===== src/rtl/serial_multrom_table_pkg.sv =====
// Shared constants and state encoding for the self-filling multiplier lookup table.
package serial_multrom_table_pkg;
  localparam int DEF_HALF_WIDTH = 4;
  localparam int ADDR_W         = 2 * DEF_HALF_WIDTH;
  localparam int DEPTH          = 1 << ADDR_W;

  typedef enum logic {
    FILL  = 1'b0,
    READY = 1'b1
  } state_t;
endpackage


===== src/rtl/multrom_table_ram.sv =====
// Product table storage: one synchronous write port, one asynchronous read port.
module multrom_table_ram #(
  parameter int AW = 8
) (
  input  logic          clk,
  input  logic          we,
  input  logic [AW-1:0] waddr,
  input  logic [AW-1:0] wdata,
  input  logic [AW-1:0] raddr,
  output logic [AW-1:0] rdata
);
  logic [AW-1:0] mem [0:(1<<AW)-1];

  always_ff @(posedge clk) begin
    if (we) mem[waddr] <= wdata;
  end

  assign rdata = mem[raddr];
endmodule


===== src/rtl/serial_multrom_table.sv =====
// Multiplier-ROM responder: builds the x*y table by repeated addition after reset,
// then serves zero-latency reads gated by ready.
module serial_multrom_table
  import serial_multrom_table_pkg::*;
#(
  parameter int HALF_WIDTH = DEF_HALF_WIDTH
) (
  input  logic                    clk,
  input  logic                    rst_n,
  input  logic                    rebuild,
  input  logic [2*HALF_WIDTH-1:0] rom_address,
  output logic [2*HALF_WIDTH-1:0] rom_dout,
  output logic                    ready,
  output logic [2*HALF_WIDTH-1:0] fill_addr
);
  localparam int AW = 2 * HALF_WIDTH;

  state_t                state;
  logic [AW-1:0]         acc;
  logic [AW-1:0]         entry;
  logic [HALF_WIDTH-1:0] x_f, y_f;
  logic                  we;
  logic [AW-1:0]         rdata;

  assign x_f = fill_addr[AW-1:HALF_WIDTH];
  assign y_f = fill_addr[HALF_WIDTH-1:0];

  // Each row restarts at 0 when y wraps; (2^H-1)^2 fits in 2H bits, so no overflow.
  assign entry = (y_f == '0) ? '0 : acc + {{HALF_WIDTH{1'b0}}, x_f};

  // A rebuild edge writes nothing; the restarted fill rewrites address 0 next edge.
  assign we = (state == FILL) && !rebuild;

  always_ff @(posedge clk or negedge rst_n) begin
    if (!rst_n) begin
      state     <= FILL;
      ready     <= 1'b0;
      fill_addr <= '0;
      acc       <= '0;
    end else if (rebuild) begin
      state     <= FILL;
      ready     <= 1'b0;
      fill_addr <= '0;
      acc       <= '0;
    end else begin
      case (state)
        FILL: begin
          acc       <= entry;
          fill_addr <= fill_addr + 1'b1;
          if (fill_addr == '1) begin
            state <= READY;
            ready <= 1'b1;
          end
        end
        READY: begin
          state <= READY;
        end
        default: begin
          state <= FILL;
          ready <= 1'b0;
        end
      endcase
    end
  end

  multrom_table_ram #(.AW(AW)) u_ram (
    .clk   (clk),
    .we    (we),
    .waddr (fill_addr),
    .wdata (entry),
    .raddr (rom_address),
    .rdata (rdata)
  );

  // Gate on ready so stale memory or an undriven address never reaches the core.
  assign rom_dout = ready ? rdata : '0;
endmodule

===== config.mk =====
export PLATFORM = asap7
export DESIGN_NAME = serial_multrom_table
export DESIGN_NICKNAME = d
export VERILOG_FILES = /design/src/rtl/serial_multrom_table_pkg.sv /design/src/rtl/multrom_table_ram.sv /design/src/rtl/serial_multrom_table.sv
export SDC_FILE = /design/constraint.sdc
export NUM_CORES = 2
export LEC_CHECK = 0
export BUFFER_PORTS_ARGS = -buffer_cell BUFx2_ASAP7_75t_R
export CAP_MARGIN = 20
export CORE_ASPECT_RATIO = 0.75
export CORE_MARGIN = 1
export CORE_UTILIZATION = 35
export CORNER = TC
export DETAILED_ROUTE_END_ITERATION = 8
export PLACE_DENSITY_LB_ADDON = 0.2
export SYNTH_ARGS = -nofsm -noshare
export SYNTH_HDL_FRONTEND = slang
export SYNTH_SLANG_ARGS = --single-unit

===== constraint.sdc =====
# times in ps, capacitances in fF
create_clock -name clk -period 1041 [get_ports clk]
set_input_delay 104.1 -clock clk [delete_from_list [all_inputs] [get_ports clk]]
set_output_delay 104.1 -clock clk [all_outputs]
set_load 1 [all_outputs]

==> impl_metrics.json <==
{
  "initial_core_util_pct": 35.1,
  "hold_viol_final": 0,
  "crit_path_cell_trace": "BUFx8, BUFx10, OA211x2, OA21x2, OR4x1, AND3x1, AOI211x1, AOI211x1, AO33x2, BUFx2",
  "cp_common_cell": "AOI211x1",
  "setup_viol": 0,
  "crit_path_end_kind": "primary output",
  "grt_usage_pct": 10.7,
  "switching_share_pct": 21.9,
  "r2r-start": "fill_addr[5]",
  "cp.arrival_ps": 794,
  "synth_area_per_cell_um2": 0.128,
  "grt_max_degree": 149,
  "dp.final_hpwl_um": 23500,
  "core_area_um2": 3940,
  "ant_nets": 0,
  "fin_crit_ps": 898,
  "mostFrequentLayoutCells": "AO21x1, DFFHQNx1, NOR2x1",
  "diodes": 0,
  "clock_path_buffers": 3,
  "p_per_area_nw_per_um2": 3440,
  "critPathRequiredTime_ps": 937,
  "die_x_um": 74.6,
  "critPathTopFamily": "compound AO/OA/AOI/OAI gates",
  "fin_util_pct": 35.7,
  "dieArea_um2": 4210,
  "synth_area_leader_cell": "DFFHQNx1",
  "htreeDepth": 3,
  "wire_per_inst_um": 3.67,
  "finalSetupTns_ps": 0,
  "gr-total-overflow": 0,
  "final_max_slew_viol_count": 133,
  "power_frac_seq_pct": 49.1,
  "synthDistinctLibCells": 41,
  "clk_transition_reported_paths_ps": 16,
  "synthSimpleGateAreaFrac_pct": 23.8,
  "grt_pass1_vias": 79700,
  "synth_comb_area_leader": "compound AO/OA/AOI/OAI gates",
  "slowest_stage": "OA211x2",
  "fin_nets": 10000,
  "ir_worst_vdd_mv": 1.98,
  "cts_sinks": 2066,
  "drv_cap": 0,
  "synthTopCellsByArea": "DFFHQNx1, AO21x1, NOR2x1, OA211x2, BUFx2",
  "cts-root-buf": "BUFx16f",
  "crit_type": "primary input to primary output",
  "drtIter0Drc": 2224,
  "failed_checks": "max-slew violations",
  "drc": 0,
  "cts_tree": "done",
  "async_reset_ff_share_pct": 0.871,
  "switchingPower_mw": 1.06,
  "worstMarginPinSlew_ps": 462,
  "yosys_warnings": 1,
  "final_common_cell": "AO21x1",
  "synth_ff_type": "DFFHQNx1",
  "netlist_instances": 10800,
  "area_growth_pct": 1.62,
  "synth_compound_area_share_pct": 25.0,
  "synth-xor-area-share_pct": 0.104,
  "leakagePower_nw": 1320,
  "rsz0062_at_grt": "no",
  "fin_cells": 10700,
  "final_area_um2": 1410,
  "clockPowerShare_pct": 44.3,
  "start_kind": "primary input",
  "synth-adder-area-share_pct": 0.0484,
  "drive_gt1_share_pct": 18.7,
  "die_h_um": 56.5,
  "drt_wl_total_um": 39300,
  "cts_setup_buffers": 0,
  "num_rows": 201,
  "max_freq_mhz": 1110,
  "worst_hold_path_type": "primary input to asynchronous set/reset pin",
  "gp_congestion": 0.576,
  "ys_seq_area_share_pct": 43.6,
  "clk-insertion-delay-late_ps": 116,
  "ys_ff_latch": 2066,
  "internal_power_mw": 3.78,
  "yosys.area.top_type_share_pct": 43.1,
  "min_period_over_period_pct": 86.2,
  "grt_pass1_wl_um": 54600,
  "dp.cells": 10500,
  "power_mw": 4.84,
  "boundaryPins": 28,
  "outcome": "finished, violations left",
  "pwr-share-comb_pct": 6.6,
  "portBuffers": 27,
  "finClkSkew_ps": 14.9,
  "max_slew_margin_pct": -44.3,
  "syn_area_um2": 1380,
  "startpoint": "rom_address[1]",
  "drt_pass1_iterations": 6,
  "num_vias": 95700,
  "crit_path_max_incr_delay_ps": 136,
  "crit_fanout": 131,
  "viasPerCell": 8.94,
  "postPlaceCellArea_um2": 1340,
  "crit_buf_inv": 3,
  "cts_buffers": 105
}
## cell families (layout without fill, tap and decap cells)
logic type | Yosys count | count (layout)
buffers and inverters | 1596 | 891
adders and majority gates | 4 | 4
other | 1 | 18
AOI/OAI and AO/OA | 3377 | 3377
xor gates and xnor gates | 9 | 9
DFF | 2066 | 2066
and+or+nand+nor | 3733 | 3733
## power groups by stage
stage	combinational, mW	sequential, mW	clock [mW]
3_5_place_dp	0.314	2.46	0
3_3_place_gp	0.314	2.46	0
2_1_floorplan	0.248	2.46	0
5_1_grt	0.331	2.37	2.22
4_1_cts	0.315	2.38	2.16
6_report	0.320	2.38	2.15
## cell type report
cell class                      count  area (µm²)
Fill cell                       17500        2530
Multi-Input combinational cell   7123         677
Sequential cell                  2066         604
Clock buffer                      168        59.5
Inverter                          517        22.9
Timing Repair Buffer              181        22.5
Tap cell                          605        17.6
Clock inverter                     25        2.61
Tie cell                           18       0.787
## final timing paths
| kind | to | slack, ps | cells past startpoint |
|---|---|---|---|
| hold reg to reg | u_ram.mem[28][6] | 53 | 1 |
| min in group clk | state | 26 | 3 |
| max in group asynchronous | fill_addr[5] | 945 | 4 |
| setup reg to reg | u_ram.mem[172][6] | 358 | 10 |
| hold / removal | acc[4] | 22 | 3 |
| setup / recovery | rom_dout[3] | 143 | 10 |
## tightest hold or removal path, cell delays in order
cell	delay, ps
BUFx2	13
BUFx2	15
BUFx2	28
## layer usage
metal | global-route usage (%) | up-vias | wire, µm
M7 | 0 | - | 0
M6 | 0 | 0 | 0
M5 | 0.952 | 2 | 502
M4 | 2.84 | 368 | 3960
M3 | 19.9 | 5729 | 17400
M2 | 28.6 | 55000 | 17400
M1 | - | 34600 | -
## synth_stat cells, drive strengths merged, types with 17 or more instances
cell type,n
AND2,328
AND3,303
AO21,2125
AO221,25
AO32,17
AO33,56
AOI21,21
AOI211,163
BUF,1079
DFFASRHQN,18
DFFHQN,2048
INV,517
NAND2,784
NOR2,1909
OA21,94
OA211,701
OA33,64
OAI21,91
OR2,236
OR3,42
OR4,113
## sequential cells by signal, summed over array words and instances (netlist names)
register	cells
u_ram.mem	2048
acc	8
fill_addr	8
ready	1
state	1
## per-stage QoR
step / setup WS [ps] / hold WS (ps)
after floorplan: 536 / 50.9
after global placement: 236 / 52.8
after detailed placement: 254 / 52.9
after CTS: 253 / 0.706
after global routing: 182 / 11.5
final: 143 / 22.0
## what timing repair did
| action | in CTS | in global routing |
|---|---|---|
| setup endpoints to repair | 0 | 0 |
| hold buffers | 5 | 0 |
| hold endpoints to repair | 20 | 0 |
| resized for setup | 0 | 0 |
(Power assumes the default switching activity.)
